--- src/rtl/switch_pkg.sv ---
// Shared types and helpers for the 3x3 packet switch scheduler.
package switch_pkg;

  localparam int NPORTS         = 3;
  localparam int ADDR_W_DEFAULT = 12;

  // Megamux select value meaning "no input routed".
  localparam logic [1:0] SEL_NONE     = 2'd0;
  // Head destination code that marks a word to be discarded.
  localparam logic [1:0] DEST_INVALID = 2'd0;

  typedef enum logic [2:0] {
    S_IDLE,
    S_READ,
    S_WAIT,
    S_GRANT,
    S_XFER
  } sched_state_t;

  // Cyclic successor over ports 1..3; 0 (never a real pointer) maps to 1.
  function automatic logic [1:0] next_port(input logic [1:0] p);
    return (p == 2'd1) ? 2'd2 : (p == 2'd2) ? 2'd3 : 2'd1;
  endfunction

  function automatic logic [1:0] popcount3(input logic [2:0] v);
    return {1'b0, v[0]} + {1'b0, v[1]} + {1'b0, v[2]};
  endfunction

endpackage

--- src/rtl/rr_arbiter3.sv ---
// Combinational 3-way round-robin arbiter: the first requester after the
// last winner (cyclic 1->2->3->1) wins. The pointer register lives outside.
module rr_arbiter3
  import switch_pkg::*;
(
  input  logic [NPORTS-1:0] req,
  input  logic [1:0]        last_grant,
  output logic [NPORTS-1:0] gnt,
  output logic [1:0]        win
);

  logic [1:0] c1, c2, c3;

  assign c1 = next_port(last_grant);
  assign c2 = next_port(c1);
  assign c3 = next_port(c2);

  // Pick the highest-priority requester; later assignments override earlier.
  always_comb begin
    win = SEL_NONE;
    if (req[c3 - 2'd1]) win = c3;
    if (req[c2 - 2'd1]) win = c2;
    if (req[c1 - 2'd1]) win = c1;
  end

  // One-hot form of the encoded winner.
  always_comb begin
    gnt = '0;
    for (int n = 0; n < NPORTS; n++) gnt[n] = (win == 2'(n + 1));
  end

endmodule

--- src/rtl/crossbar_scheduler.sv ---
// Scheduler for the 3-in / 3-out packet switch. Each 4-cycle round reads the
// head word of every non-empty input RAM, arbitrates each output round-robin,
// drives the megamux selects / output FIFO write strobes for one cycle, then
// advances the read pointers of inputs that were forwarded or dropped.
module crossbar_scheduler
  import switch_pkg::*;
#(
  parameter int ADDR_W = ADDR_W_DEFAULT,
  parameter int CNT_W  = 16
) (
  input  logic              clk,
  input  logic              reset,
  input  logic              enable,
  input  logic [ADDR_W-1:0] wr_ptr1,
  input  logic [ADDR_W-1:0] wr_ptr2,
  input  logic [ADDR_W-1:0] wr_ptr3,
  input  logic [31:0]       head1,
  input  logic [31:0]       head2,
  input  logic [31:0]       head3,
  input  logic              out_full1,
  input  logic              out_full2,
  input  logic              out_full3,
  output logic [ADDR_W-1:0] rd_add1,
  output logic [ADDR_W-1:0] rd_add2,
  output logic [ADDR_W-1:0] rd_add3,
  output logic              rden1,
  output logic              rden2,
  output logic              rden3,
  output logic [1:0]        mux_sel1,
  output logic [1:0]        mux_sel2,
  output logic [1:0]        mux_sel3,
  output logic              out_wr1,
  output logic              out_wr2,
  output logic              out_wr3,
  output logic              busy,
  output logic [CNT_W-1:0]  drop_count,
  output logic [CNT_W-1:0]  grant_count
);

  localparam int CW1 = CNT_W + 1;

  sched_state_t state, state_nxt;

  logic [NPORTS-1:0][ADDR_W-1:0] wr_ptr, rd_ptr, rd_ptr_nxt;
  logic [NPORTS-1:0][1:0]        dest, rr_ptr, win, mux_sel;
  logic [NPORTS-1:0][NPORTS-1:0] gnt;
  logic [NPORTS-1:0]             out_full, nonempty, valid, rden, out_wr;
  logic [NPORTS-1:0]             in_gnt, in_drop, gnt_q, drop_q, adv;
  logic [1:0]                    n_grant, n_drop;
  logic [CNT_W:0]                gsum, dsum;
  logic                          unused_head;

  // Index 0 is port 1 throughout.
  assign wr_ptr   = {wr_ptr3, wr_ptr2, wr_ptr1};
  assign dest     = {head3[1:0], head2[1:0], head1[1:0]};
  assign out_full = {out_full3, out_full2, out_full1};

  // Only the destination field of a head word matters to scheduling.
  assign unused_head = ^{head1[31:2], head2[31:2], head3[31:2]};

  // Read address is the read pointer itself, so it always names the head word.
  assign {rd_add3, rd_add2, rd_add1}    = rd_ptr;
  assign {rden3, rden2, rden1}          = rden;
  assign {mux_sel3, mux_sel2, mux_sel1} = mux_sel;
  assign {out_wr3, out_wr2, out_wr1}    = out_wr;
  assign busy = (state != S_IDLE);

  // Per-output request vector and round-robin arbiter; a full output FIFO
  // simply sees no requests this round.
  for (genvar k = 0; k < NPORTS; k++) begin : g_out
    logic [NPORTS-1:0] req;

    // Input n requests output k when its latched head is valid and targets k.
    always_comb begin
      req = '0;
      for (int n = 0; n < NPORTS; n++)
        req[n] = valid[n] && (dest[n] == 2'(k + 1)) && !out_full[k];
    end

    rr_arbiter3 u_arb (
      .req       (req),
      .last_grant(rr_ptr[k]),
      .gnt       (gnt[k]),
      .win       (win[k])
    );
  end

  // Per-input view of the arbitration result: granted somewhere, or dropped.
  always_comb begin
    in_gnt  = '0;
    in_drop = '0;
    for (int n = 0; n < NPORTS; n++) begin
      for (int k = 0; k < NPORTS; k++) in_gnt[n] = in_gnt[n] | gnt[k][n];
      in_drop[n] = valid[n] && (dest[n] == DEST_INVALID);
    end
  end

  // Pointer advance happens only on the transfer cycle; emptiness for the
  // next round is judged against the already-advanced pointers.
  always_comb begin
    adv = (state == S_XFER) ? (gnt_q | drop_q) : '0;
    for (int n = 0; n < NPORTS; n++) begin
      rd_ptr_nxt[n] = rd_ptr[n] + ADDR_W'(adv[n]);
      nonempty[n]   = (rd_ptr_nxt[n] != wr_ptr[n]);
    end
  end

  // Saturating counter sums.
  assign n_grant = popcount3(gnt_q);
  assign n_drop  = popcount3(drop_q);
  assign gsum    = {1'b0, grant_count} + CW1'(n_grant);
  assign dsum    = {1'b0, drop_count} + CW1'(n_drop);

  // Round sequencing.
  always_comb begin
    state_nxt = state;
    case (state)
      S_IDLE:  if (enable && |nonempty) state_nxt = S_READ;
      S_READ:  state_nxt = S_WAIT;
      S_WAIT:  state_nxt = S_GRANT;
      S_GRANT: state_nxt = S_XFER;
      S_XFER:  state_nxt = (enable && |nonempty) ? S_READ : S_IDLE;
      default: state_nxt = S_IDLE;
    endcase
  end

  // State register.
  always_ff @(posedge clk) begin
    if (!reset) state <= S_IDLE;
    else        state <= state_nxt;
  end

  // Datapath registers: read strobes, grants, pointers and counters.
  always_ff @(posedge clk) begin
    if (!reset) begin
      rd_ptr      <= '0;
      rr_ptr      <= {NPORTS{2'd3}};
      valid       <= '0;
      rden        <= '0;
      mux_sel     <= '0;
      out_wr      <= '0;
      gnt_q       <= '0;
      drop_q      <= '0;
      drop_count  <= '0;
      grant_count <= '0;
    end else begin
      rd_ptr <= rd_ptr_nxt;
      rden   <= (state_nxt == S_READ) ? nonempty : '0;
      if (state_nxt == S_READ) valid <= nonempty;

      if (state == S_GRANT) begin
        mux_sel <= win;
        for (int k = 0; k < NPORTS; k++) out_wr[k] <= (win[k] != SEL_NONE);
        gnt_q  <= in_gnt;
        drop_q <= in_drop;
      end else begin
        mux_sel <= '0;
        out_wr  <= '0;
        gnt_q   <= '0;
        drop_q  <= '0;
      end

      if (state == S_XFER) begin
        for (int k = 0; k < NPORTS; k++)
          if (mux_sel[k] != SEL_NONE) rr_ptr[k] <= mux_sel[k];
        grant_count <= gsum[CNT_W] ? '1 : gsum[CNT_W-1:0];
        drop_count  <= dsum[CNT_W] ? '1 : dsum[CNT_W-1:0];
      end
    end
  end

endmodule
--- config.mk ---
export PLATFORM = ihp-sg13g2
export DESIGN_NAME = crossbar_scheduler
export DESIGN_NICKNAME = d
export VERILOG_FILES = /design/src/rtl/switch_pkg.sv /design/src/rtl/rr_arbiter3.sv /design/src/rtl/crossbar_scheduler.sv
export SDC_FILE = /design/constraint.sdc
export NUM_CORES = 1
export LEC_CHECK = 0
export ABC_AREA = 1
export BUFFER_PORTS_ARGS = -buffer_cell sg13g2_buf_2
export CELL_PAD_IN_SITES_DETAIL_PLACEMENT = 0
export CELL_PAD_IN_SITES_GLOBAL_PLACEMENT = 1
export CORE_MARGIN = 22
export CORE_UTILIZATION = 42
export CTS_CLUSTER_SIZE = 7
export DETAILED_ROUTE_END_ITERATION = 7
export PLACE_DENSITY_LB_ADDON = 0.1
export SLEW_MARGIN = 10
export SYNTH_ARGS = -nofsm -noshare
export SYNTH_HDL_FRONTEND = slang
export SYNTH_SLANG_ARGS = --single-unit
--- constraint.sdc ---
create_clock -name clk -period 3.9 [get_ports clk]
set_clock_uncertainty 0.05 [all_clocks]
set_input_delay 0.78 -clock clk [delete_from_list [all_inputs] [get_ports clk]]
set_output_delay 0.78 -clock clk [all_outputs]
set_load 0.01 [all_outputs]
* After elaboration in Yosys (flattened, before gate mapping) *
Index checks and enable logic that the tools add are counted.

storage, ports and cells
  logic and storage cells = 188
  ROM bits = 0
  latch bits = 0
  input port bits = 138
  memory bits (writable) = 0
  register bits after elaboration = 98
  output and inout bits = 81
  memories = 0

cells by class
  $lt $le $gt $ge = 9
  add/subtract/negate cells = 18
  eq/ne operators = 44
  div/mod/pow operators = 0
  shift-type cells = 0
  $mul = 0
  reduce and logical (&&, ||, !) cells = 42
  muxes and demuxes = 51
  bitwise operators = 7

operators with widths
  operator               number
  $mux W2                27
  $eq A2 B2 Y1 const B   21
  $add A12 B1 Y12        3
  $ne A12 B12 Y1         3
  $add A16 B2 Y17        2
  $mux W16               2
  $eq A2 B1 Y1 const B   15
  $lt A2 B3 Y1 const B   9
  $logic_and A1 B1 Y1    22
  $bmux W1 S2            9
  $sub A2 B1 Y2 const B  9
  $pmux W3 S5            1
  $reduce_bool A2 Y1     6
  $mux W1                10
  $reduce_and A2 Y1      5
  $eq A3 B1 Y1 const B   2
  $eq A3 B2 Y1 const B   2
  $logic_not A2 Y1       3
  $mux W3                2
  $or A1 B1 Y1           6
  $add A1 B1 Y2          2
  $add A2 B1 Y2          2
  $eq A3 B3 Y1 const B   1
  $logic_not A1 Y1       3
  4 further kinds        4

* Longest topological paths before layout *
Gate-level depths: netlist of the first run.

  depth in word-level cells = 18
  gate-level depth with buffers = 22
  depth with buffers taken out = 22

* By module *
A second synthesis of the first run with hierarchy kept.

second synthesis, totals
  cell total of the unflattened synthesis = 813
  area total of the unflattened synthesis = 10966.2 um^2

by module, submodules not included
  module              instances  area each (um^2)  seq. area each (um^2)  cells each
  crossbar_scheduler  1          9915.7            4800.9                 696
  rr_arbiter3         3          350.2             0.0                    39

* Least setup slack after synthesis of the first run *
Ideal clock, no wire load.

  path type = register to register
  start point = register grant_count[0]
  end point = register grant_count[13]
  arrival = 1.851 ns
  cell stages (with the launch flop) = 21
  path slack = 1.873 ns
  library setup time = 0.126 ns
  required time = 3.724 ns
  clock period less this slack = 2.027 ns
  buffers on the path = 1
  cells stage by stage = dfrbpq_1 inv_1 nand2_1 nand2_1 xnor2_1 nor2_1 nand2_1 nand2_1 nand2_1 nor2_1 nand2_1 nor2_2 nand2_1 nor2_1 nand2_1 nor2_2 nand2_1 nor2_1 nand3_1 buf_1 a21oi_1

between the ends
  cells in the longest elaborated chain, start to end = 2

RTL lines
  item                      line                       source
  start: declaration        crossbar_scheduler.sv:37   output logic [CNT_W-1:0] grant_count
  start signal: assignment  crossbar_scheduler.sv:166  grant_count <= gsum[CNT_W] ? '1 : gsum[CNT_W-1:0];
  $add A16 B2 Y17           crossbar_scheduler.sv:111  assign gsum = {1'b0, grant_count} + CW1'(n_grant);
  $mux W16                  crossbar_scheduler.sv:166

Every way passes these cells.
A chain may end at the register's enable or synchronous reset.

* Worst setup path after layout of the first run *
  start point = register drop_count[0]
  end point = register drop_count[13]

between the ends
  cells in the longest elaborated chain, start to end = 2

RTL lines
  item                      line                       source
  start: declaration        crossbar_scheduler.sv:36   output logic [CNT_W-1:0] drop_count,
  start signal: assignment  crossbar_scheduler.sv:167  drop_count <= dsum[CNT_W] ? '1 : dsum[CNT_W-1:0];
  $add A16 B2 Y17           crossbar_scheduler.sv:112  assign dsum = {1'b0, drop_count} + CW1'(n_drop);
  $mux W16                  crossbar_scheduler.sv:167

Every way passes these cells.

==> reports/summary.txt, run 1 <==
Status: finished, violations left
DP Wirelength: 17660 µm
Post-CTS setup-driven buffer insertion count: 0
Top cell type's share of synthesized area: 46.87%
Share of cells above drive strength 1: 16.15%
Commonest cells in the netlist: 163 x nand2_1, 112 x inv_1, 98 x dfrbpq_1
Input/output buffers: 128
Max Fclk: 393.9 MHz
Pre-CTS setup slack: 1.381 ns
Total number of vias: 5142
Final period utilization: 65.10%
Buf/Inv on CP: 1
Final min period: 2.539 ns
Reg-to-reg startpoint: drop_count[0]
Post-CTS sizing: 0
CTS Buf Count: 17
Max IR drop VDD: 4542 µV
Most frequent CP cell: nand2_1
Initial antenna violation count: 0
CTS tree: done
Vias in the first global route: 5246
Iter 0 DRT Violations: 157
H-tree depth: 4
#FFs+latches synth: 98
Area Growth Syn to Fin: 26.75%
GR Util All Layers: 7.162%
Detailed-router iteration count before antenna repair: 4
CP Capture Point: drop_count[13]
Largest net degree at the start of global routing: 17
Grt total ovfl: 0
Total Power: 2.404 mW
Crit-path max FO: 6
RSZ-0062 raised after global routing: no
Top FF cell, synth: dfrbpq_1
Critical path endpoint category: flop
Post-Syn Area: 10240 µm²
Distinct cells, synth: 27
Max incr delay on CP: 0.21 ns
Reg2reg path depth: 16
Die Height: 200.2 µm
Fillcell total: 1430
Crit-path cells: nand2b_1, nand2_1, xnor2_1, nor2_1, nand2_1, o21ai_1, nand3_1, nand2b_1, nor3_2, nand3_1, nor2_2, nand2_1, nor2_2, nand2_1, buf_1, a21oi_1
Leakage power: 751.5 nW
Max-fanout violation count: 1
Count leader, synth: nand2_1
Die area: 40060 µm²
Sum Neg Setup Slack: 0 ns
Via density: 5.127
Main area contributors after synthesis: dfrbpq_1 47%, nand2_1 12%, inv_1 6.0%, nor2_1 5.2%, xnor2_1 5.2%
# Taps: 0
DRC viols: 0
Crit path DAT: 2.66 ns
Placer Congestion: 0.5252
Slew margin rel.: 84.23%
Slew @ Worst Pin: 0.3954 ns
Clk buf depth: 2
Clock Sink Count: 98
Setup violators final: 0
Mapped Avg Cell Area: 13.84 µm²
PwrDens: 185.2 nW/µm²
CP startpoint: drop_count[0]
Worst EP required: 4.02 ns
Max Cap Violations: 0
Clk pin slew, worst setup/hold paths: 0.03 ns
Core box area: 24180 µm²
Hold Path Class: reg -> reg
Sequential element share of the synthesized area: 46.87%
CP Depth: 16
Worst R2R Setup Slack: 1.36 ns
Diodes inserted: 0
Critical path class: reg -> reg
Failing checks: fanout limit
Antenna-violating nets left: 0
Final Max Tran Viols: 0
Register area: 4801 µm²
Chip Width: 200.2 µm
Warnings, synthesis: 1
Crit path max-delay family: simple AND/OR/NAND/NOR gates
Routed len/inst: 21.04 µm
CTS Root Cell: buf_8
Hold Buf Count CTS: 0
Area of the multi-input gates: 4728 µm²
I/O Pins: 219
Synth Instances: 740
Nets: 1129
Initial Util: 42.36%
Clk Latency, worst-skew pair: 0.30 ns
WL final: 21110 µm
Area leader, netlist: dfrbpq_1
Startpoint types: flop
Slowest cell on the critical path: dfrbpq_1
Final WS setup: 1.361 ns
First-pass GRT wire length: 32850 µm
RR Endpoint: drop_count[13]
Final Hold Viols: 0
# rows: 41
[cell type report]
type / instances / share of cell area (%)
timing repair buffer: 148 / 10.06
tie: 98 / 5.479
multi-input combinational: 516 / 36.42
sequential: 98 / 36.98
clock buffer: 17 / 5.772
inverter: 112 / 4.696
clock inverter: 14 / 0.5870
[report_power, final]
| part | internal, mW | total, mW | switching [mW] |
|---|---|---|---|
| Clock | 0.625 | 0.935 | 0.310 |
| Combinational | 0.0372 | 0.0957 | 0.0584 |
| Sequential | 1.37 | 1.37 | 0.00662 |
[placed cells by master (no fill, tap or decap), types with 16 or more instances in the layout]
cell type,n
nand2b_1,18
buf_1,20
nand2_1,163
o21ai_1,22
inv_1,126
nor2_1,74
buf_16,16
tiehi,98
dfrbpq_1,98
buf_2,128
xor2_1,18
a21oi_1,55
nand3_1,43
xnor2_1,37
[routing by layer]
metal   vias to the layer above  routed length [µm]  global-route usage, %
Metal5                        -                   0                      0
Metal4                        0                 320                      0
Metal3                       75                9146                  11.14
Metal2                     2217               11640                  18.34
Metal1                     2850                   -                      -
[stage by stage]
stage                     instance area (µm²)  std cells  utilization [%]  hold WS [ns]
after floorplan                         10950        837                -        0.2291
after global placement                  12160        972            50.28        0.2348
after detailed placement                12160        972            50.28        0.2484
after CTS                               12980       1003            53.70        0.2572
after global routing                    12980       1003            53.70        0.2673
final                                   12980       1003            53.70        0.2543
[sequential cells by signal, summed over array words and instances (netlist names)]
signal	flops
drop_count	16
drop_q	3
gnt_q	3
grant_count	16
mux_sel1	2
mux_sel2	2
mux_sel3	2
out_wr	3
rd_add1	12
rd_add2	12
rd_add3	12
rden	3
rr_ptr	6
state	3
valid	3
[cells by family (layout without fill, tap and decap cells)]
family	after synthesis	count (layout)	synth area share [%]
flops	98	98	46.87
compound gates	89	89	8.163
simple gates	372	372	30.20
xor+xnor	55	55	7.795
buf+inv	125	291	6.891
other cells	1	98	0.07086
[how the worst min path moves through the flow]
stage | cells after the start | to | slack, ns | startpoint
final | 2 | drop_count[14] | 0.25 | drop_count[14]
after global routing | 1 | rr_ptr[1] | 0.27 | rr_ptr[1]
after CTS | 1 | state[1] | 0.26 | state[2]
after detailed placement | 1 | state[1] | 0.25 | state[2]
after global placement | 2 | drop_count[14] | 0.23 | drop_count[14]
after floorplan | 2 | drop_q[0] | 0.23 | valid[0]
[tightest hold or removal path, stage by stage, from the launching register on]
cell and delay, ns:
dfrbpq_1 0.19, a21oi_1 0.05, nor2_1 0.03
Power figures use the tool's default switching activity.
==> inputs of run 2 (changes only) <==
--- a/config.mk
+++ b/config.mk
@@ -10,7 +10,7 @@
 export CELL_PAD_IN_SITES_DETAIL_PLACEMENT = 0
 export CELL_PAD_IN_SITES_GLOBAL_PLACEMENT = 1
 export CORE_MARGIN = 22
-export CORE_UTILIZATION = 42
+export CORE_UTILIZATION = 35
 export CTS_CLUSTER_SIZE = 7
 export DETAILED_ROUTE_END_ITERATION = 7
 export PLACE_DENSITY_LB_ADDON = 0.1
==> constraint.sdc (replaced) <==
create_clock -name clk -period 2.31 [get_ports clk]
set_clock_uncertainty 0.05 [all_clocks]
set_input_delay 0.462 -clock clk [delete_from_list [all_inputs] [get_ports clk]]
set_output_delay 0.462 -clock clk [all_outputs]
set_load 0.01 [all_outputs]
==> run 2 against run 1 <==
Global-route usage down 0.84 points. The flow still finishes with violations (fanout limit). Routed wire length is 2.6% higher. Via count grew 0.35%. Combinational power increased by 78%. Cell area is 3.5% higher. Largest power group unchanged. Hold slack got worse by 0.014 ns. Setup slack got worse by 1.3 ns. Critical path depth grew 3. Register-to-register slack lost 1.3 ns.
==> reports/summary.txt, run 2 (same netlist as run 1, synthesis figures left out) <==
RSZ-0062 raised after global routing: yes
CTS Buf Count: 17
Initial Util: 35.24%
Iter 0 DRT Violations: 170
Final min period: 2.229 ns
PwrDens: 304.3 nW/µm²
Most common cell after layout, fill and taps aside: nand2_1
Chip Width: 215.1 µm
Core box area: 29070 µm²
Clk Latency, worst-skew pair: 0.30 ns
Hold Path Depth: 1
Max IR drop VDD: 7828 µV
DR WL Metal3: 9585 µm
Status: finished, violations left
WL final: 21660 µm
CTS Root Cell: buf_8
Final Hold Viols: 0
Die Height: 215.1 µm
Routed len/inst: 20.63 µm
Crit path DAT: 2.36 ns
First-pass GRT wire length: 33080 µm
Area Growth Syn to Fin: 31.20%
# rows: 45
Max-fanout violation count: 1
Die area: 46250 µm²
Leakage power: 1021 nW
Design area: 13440 µm²
Antenna-violating nets left: 0
Hold Buf Count CTS: 0
Slew @ Worst Pin: 0.2951 ns
Top Registers: drop_count: 16 flops, grant_count: 16 flops
H-tree depth: 4
Detailed-router iteration count before antenna repair: 4
Total number of vias: 5160
Failing checks: fanout limit
Startpoint types: flop
Placer Congestion: 0.5079
Hold Path Class: reg -> reg
Initial antenna violation count: 0
Critical path endpoint category: flop
Worst EP required: 2.45 ns
Total Power: 4.088 mW
Setup violators final: 0
Final WS setup: 0.08123 ns
Clk buf depth: 2
GR Util All Layers: 6.327%
DRC viols: 0
Max Fclk: 448.7 MHz
Metal2 wire length: 11830 µm
Most frequent cells in the layout: 153 x nand2_1, 132 x buf_2, 126 x inv_1, 98 x tiehi, 95 x dfrbpq_1
Clk pin slew, worst setup/hold paths: 0.03 ns
Nets: 1176
Final period utilization: 96.48%
Final Max Tran Viols: 0
WL Metal4: 248 µm
Diodes inserted: 0
Max Cap Violations: 0
Slew margin rel.: 88.23%
Clock Sink Count: 98
Share of cells above drive strength 1: 18.19%
I/O Pins: 219
DP Wirelength: 17570 µm
DP Area: 12280 µm²
# Taps: 0
Input/output buffers: 128
Pre-CTS setup slack: 0.009464 ns
Critical path class: reg -> reg
Grt total ovfl: 0
Vias in the first global route: 5327
Via density: 4.914
CTS tree: done
Largest net degree at the start of global routing: 17
Reg2reg path depth: 19
Crit-path max FO: 4
==> run 2: changes by cell type in the layout (fill, tap and decap cells not counted), moves of 2 or more <==
cell,before,now
dfrbpq_2,0,3
nor2_1,74,66
buf_1,20,60
nor2_2,8,16
dfrbpq_1,98,95
buf_2,128,132
buf_4,0,2
nand2_2,2,12
nand2_1,163,153
==> run 2: worst max-delay path, stage by stage (launching register included) <==
cell      delay, ns
dfrbpq_2       0.18
nor2_2         0.07
nand2_2        0.09
buf_1          0.09
buf_4          0.07
nor3_2         0.15
nand4_1        0.15
buf_2          0.12
nor3_2         0.11
nand3_1        0.14
nor2_2         0.11
nand2_1        0.07
xor2_1         0.12
xor2_1         0.13
nand2_1        0.07
nor2_2         0.09
nand3_1        0.13
buf_1          0.10
nand3_1        0.04
nand2_1        0.05
==> run 2: path summary, 6_finish.rpt <==
check / start / end / slack, ns
worst max-delay path: state[1] / state[0] / 0.08
worst min-delay path: state[2] / state[1] / 0.24
worst max register to register: state[1] / state[0] / 0.08
worst min register to register: state[2] / state[1] / 0.24
==> run 2: area by class of cell <==
type                    count  area, µm²
fillers                  1863      15630
inverters                 112      609.6
clock buffers              17      749.3
flip-flops and latches     98       4806
repair buffers            195       1686
multi-input cells         516       4799
tie cells                  98      711.2
clock inverters            14      76.20
==> run 2: through the flow <==
| step | utilization (%) | TNS [ns] | instances | hold WS [ns] |
|---|---|---|---|---|
| 2_1_floorplan | - | 0 | 837 | 0.2291 |
| 3_3_place_gp | 42.26 | 0 | 989 | 0.2490 |
| 3_5_place_dp | 42.26 | 0 | 989 | 0.2518 |
| 4_1_cts | 45.11 | 0 | 1020 | 0.2557 |
| 5_1_grt | 46.23 | -0.5977 | 1050 | 0.2459 |
| 6_report | 46.23 | 0 | 1050 | 0.2400 |
==> run 2: where the power goes <==
part | switching [mW] | internal (mW) | total [mW]
Combinational | 0.102 | 0.0676 | 0.170
Sequential | 0.00738 | 2.31 | 2.32
Clock | 0.547 | 1.06 | 1.60
Total | 0.657 | 3.43 | 4.09
==> run 2: what timing repair did <==
item                       4_1_cts  5_1_grt
resized for setup                1       25
cloned                           0        0
setup endpoints to repair        2       32
setup buffers                    0       30
pin swaps                        1       26
==> run 2: per-layer routing <==
layer | track usage [%] | vias to the layer above | part of all wire (%)
Metal3 | 10.35 | 43 | 44
Metal5 | 0 | - | 0
Metal2 | 15.54 | 2166 | 55
Metal4 | 0 | 0 | 1.1
Metal1 | - | 2951 | -
==> inputs of run 3 (changes only) <==
--- a/config.mk
+++ b/config.mk
@@ -10,11 +10,12 @@
 export CELL_PAD_IN_SITES_DETAIL_PLACEMENT = 0
 export CELL_PAD_IN_SITES_GLOBAL_PLACEMENT = 1
 export CORE_MARGIN = 22
-export CORE_UTILIZATION = 35
+export CORE_UTILIZATION = 36
 export CTS_CLUSTER_SIZE = 7
 export DETAILED_ROUTE_END_ITERATION = 7
 export PLACE_DENSITY_LB_ADDON = 0.1
 export SLEW_MARGIN = 10
 export SYNTH_ARGS = -nofsm -noshare
 export SYNTH_HDL_FRONTEND = slang
+export SYNTH_HIERARCHICAL = 1
 export SYNTH_SLANG_ARGS = --single-unit
==> run 3 against run 2 <==
The run still ends with fanout limit unresolved. Via count grew 8.2%. Hold slack better by 0.023 ns. Total power is 0.48% higher. Clock power is essentially flat. Synthesized cell count grew 9.9%. Area after synthesis is 7.1% higher. Cell area is 5.1% higher. Combinational power increased by 14%. Cell count is 6.7% higher. Global-route usage is 0.13 points higher. Sequential cell count unchanged.
==> reports/summary.txt, run 3 <==
Hold_ws: 0.2630 ns
Setup violators final: 0
Reg-to-reg startpoint: state[1]
Slowest cell on the critical path: dfrbpq_2
Failing checks: fanout limit
Register area: 4805 µm²
Total number of vias: 5582
DR WL Metal3: 10450 µm
Crit-path max FO: 5
Area leader, netlist: dfrbpq_1
Max IR drop VDD: 28450 µV
Final Hold Viols: 0
Max incr delay on CP: 0.20 ns
Post-Syn Area: 10970 µm²
Count leader, synth: nand2_1
DRC viols: 0
Clock Sink Count: 98
GR Util All Layers: 6.460%
Mux cell area share after synthesis: 0%
Share of cells above drive strength 1: 18.93%
Status: finished, violations left
Distinct cells, synth: 29
Iter 0 DRT Violations: 184
Sequential element share of the synthesized area: 43.78%
# rows: 45
Initial Util: 37.00%
# Taps: 0
Grt total ovfl: 0
Reg2reg path depth: 20
Worst EP required: 2.44 ns
Clk buf depth: 2
Hold Path Class: in -> reg
Top cell type's share of synthesized area: 43.78%
Most frequent CP cell: nand3_1
Antenna-violating nets left: 0
Input/output buffers: 128
Compound-gate portion of the synthesized area: 7.876%
Top Registers: drop_count: 16 flops, grant_count: 16 flops
Crit path max-delay family: simple AND/OR/NAND/NOR gates
First-pass GRT wire length: 35480 µm
Leakage power: 1018 nW
Largest family of logic cells by synthesized area: simple AND/OR/NAND/NOR gates
Nets: 1246
Commonest cells in the netlist: 169 x nand2_1, 119 x inv_1, 98 x dfrbpq_1
Fillcell total: 1894
Detailed-router iteration count before antenna repair: 4
Core box area: 29640 µm²
Diodes inserted: 0
RR Endpoint: valid[1]
Startpoint types: flop
DP Wirelength: 18950 µm
Critical path class: reg -> reg
Top FF cell, synth: dfrbpq_1
Final min period: 2.205 ns
Max-fanout violation count: 1
Clk pin slew, worst setup/hold paths: 0.03 ns
Main area contributors after synthesis: dfrbpq_1 44%, nand2_1 11%, inv_1 5.9%, a21oi_1 5.2%, xnor2_1 5.2%
Pre-CTS setup slack: -0.03294 ns
CTS Root Cell: buf_8
Buf/Inv on CP: 4
PwrDens: 291.0 nW/µm²
Synth Instances: 813
WL final: 23020 µm
Placed Cells: 1066
I/O Pins: 219
HP Start: head1[0]
Initial antenna violation count: 0
Slew margin rel.: 83.35%
Final period utilization: 95.45%
H-tree depth: 4
Most common cell after layout, fill and taps aside: nand2_1
Most frequent cells in the layout: 164 x nand2_1, 133 x inv_1, 133 x buf_2, 98 x tiehi, 96 x dfrbpq_1
WL Metal4: 133 µm
XOR/XNOR Fraction of Synth Area: 7.148%
Max Fclk: 453.5 MHz
Hold Path Depth: 2
Final Max Tran Viols: 0
Mapped Avg Cell Area: 13.49 µm²
Routed len/inst: 20.56 µm
Final WS setup: 0.1050 ns
CTS tree: done
Via density: 4.984
Hold endpoint: drop_q[0]
#FFs+latches synth: 98
Clk Latency, worst-skew pair: 0.30 ns
Placer Congestion: 0.5638
Die Height: 218.5 µm
Worst R2R Setup Slack: 0.11 ns
RSZ-0062 raised after global routing: yes
Layout Cells excl Fill: 1120
Vias in the first global route: 5632
Critical path endpoint category: flop
Die area: 47760 µm²
Warnings, synthesis: 6
Metal2 wire length: 12440 µm
Simple-Gate Fraction of Synth Area: 33.93%
Slew @ Worst Pin: 0.4174 ns
Chip Width: 218.5 µm
Crit path DAT: 2.33 ns
Area Growth Syn to Fin: 28.72%
Largest net degree at the start of global routing: 17
Area of the multi-input gates: 5409 µm²
Max Cap Violations: 0
Crit-path cells: buf_1, nor3_2, buf_2, nand3_1, nor2_2, nand3_1, nor3_2, buf_1, buf_1, xnor2_1, xnor2_1, nor2_1, nand3_1, nor2b_1, nand2_1, nor2b_2, nand3_1, nand2_2, nand2_1, nand2_1
CTS Buf Count: 17
run 3: cell count changes after synthesis, sizes merged, moves of 10 or more:
cell    previous run  this run
a21oi             55        66
nand2b            18        28
nor4              11        22
nand2            165       187
inv              112       122
nand3             43        58
run 3: how the worst max path moves through the flow:
stage / startpoint / to / slack, ns / cells past startpoint
5_1_grt: state[1] / valid[1] / -0.15 / 19
6_report: state[1] / valid[1] / 0.11 / 20
4_1_cts: state[2] / valid[1] / 0.02 / 19
3_3_place_gp: state[2] / valid[1] / 0.01 / 17
3_5_place_dp: state[2] / valid[2] / -0.03 / 19
2_1_floorplan: state[0] / valid[0] / 0.39 / 16
run 3: layout make-up:
| type | instances | share of cell area, % |
|---|---|---|
| Clock buffer | 17 | 5.308 |
| Sequential cell | 98 | 34.04 |
| Clock inverter | 14 | 0.5398 |
| Inverter | 122 | 4.743 |
| Tie cell | 98 | 5.039 |
| Timing Repair Buffer | 195 | 12.02 |
| Multi-Input combinational cell | 576 | 38.32 |
run 3: power by group:
group          switching (mW)  total, mW  internal (mW)
combinational           0.114      0.194         0.0800
sequential            0.00937       2.32           2.31
clock                   0.541       1.60           1.06
run 3: metal layers:
layer / part of all wire, % / global-route usage, % / up-vias
Metal4: 0.58 / 0 / 0
Metal3: 45 / 10.85 / 31
Metal1: - / - / 3197
Metal5: 0 / 0 / -
Metal2: 54 / 15.47 / 2354
run 3: cells by family after synthesis:
kind of cell,Yosys count
and+or+nand+nor,431
buffers and inverters,138
DFF,98
AOI/OAI and AO/OA,91
xor gates and xnor gates,54
other,1
run 3: stage by stage:
stage | instance area (µm²) | setup TNS, ns | power [mW] | utilization (%)
floorplan | 11670 | 0 | 2.449 | -
global placement | 13060 | 0 | 2.527 | 44.06
detailed placement | 13060 | -0.08749 | 2.527 | 44.06
CTS | 13920 | 0 | 4.151 | 46.97
global route | 14120 | -0.6255 | 4.248 | 47.63
finish | 14120 | 0 | 4.108 | 47.63
run 3: worst register-to-register path, delay by kind of cell (launching register included):
kind | cells | stage delay, ns
flip-flops | 1 | 0.20
XOR/XNOR | 2 | 0.20
AND/OR/NAND/NOR | 14 | 1.26
buffers and inverters | 4 | 0.38
run 3: what timing repair did:
item | in CTS | in global routing
endpoints found under the setup margin | 4 | 9
setup buffers | 4 | 19
hold buffers | 0 | 0
pin swaps | 3 | 15
gates resized for setup | 2 | 14
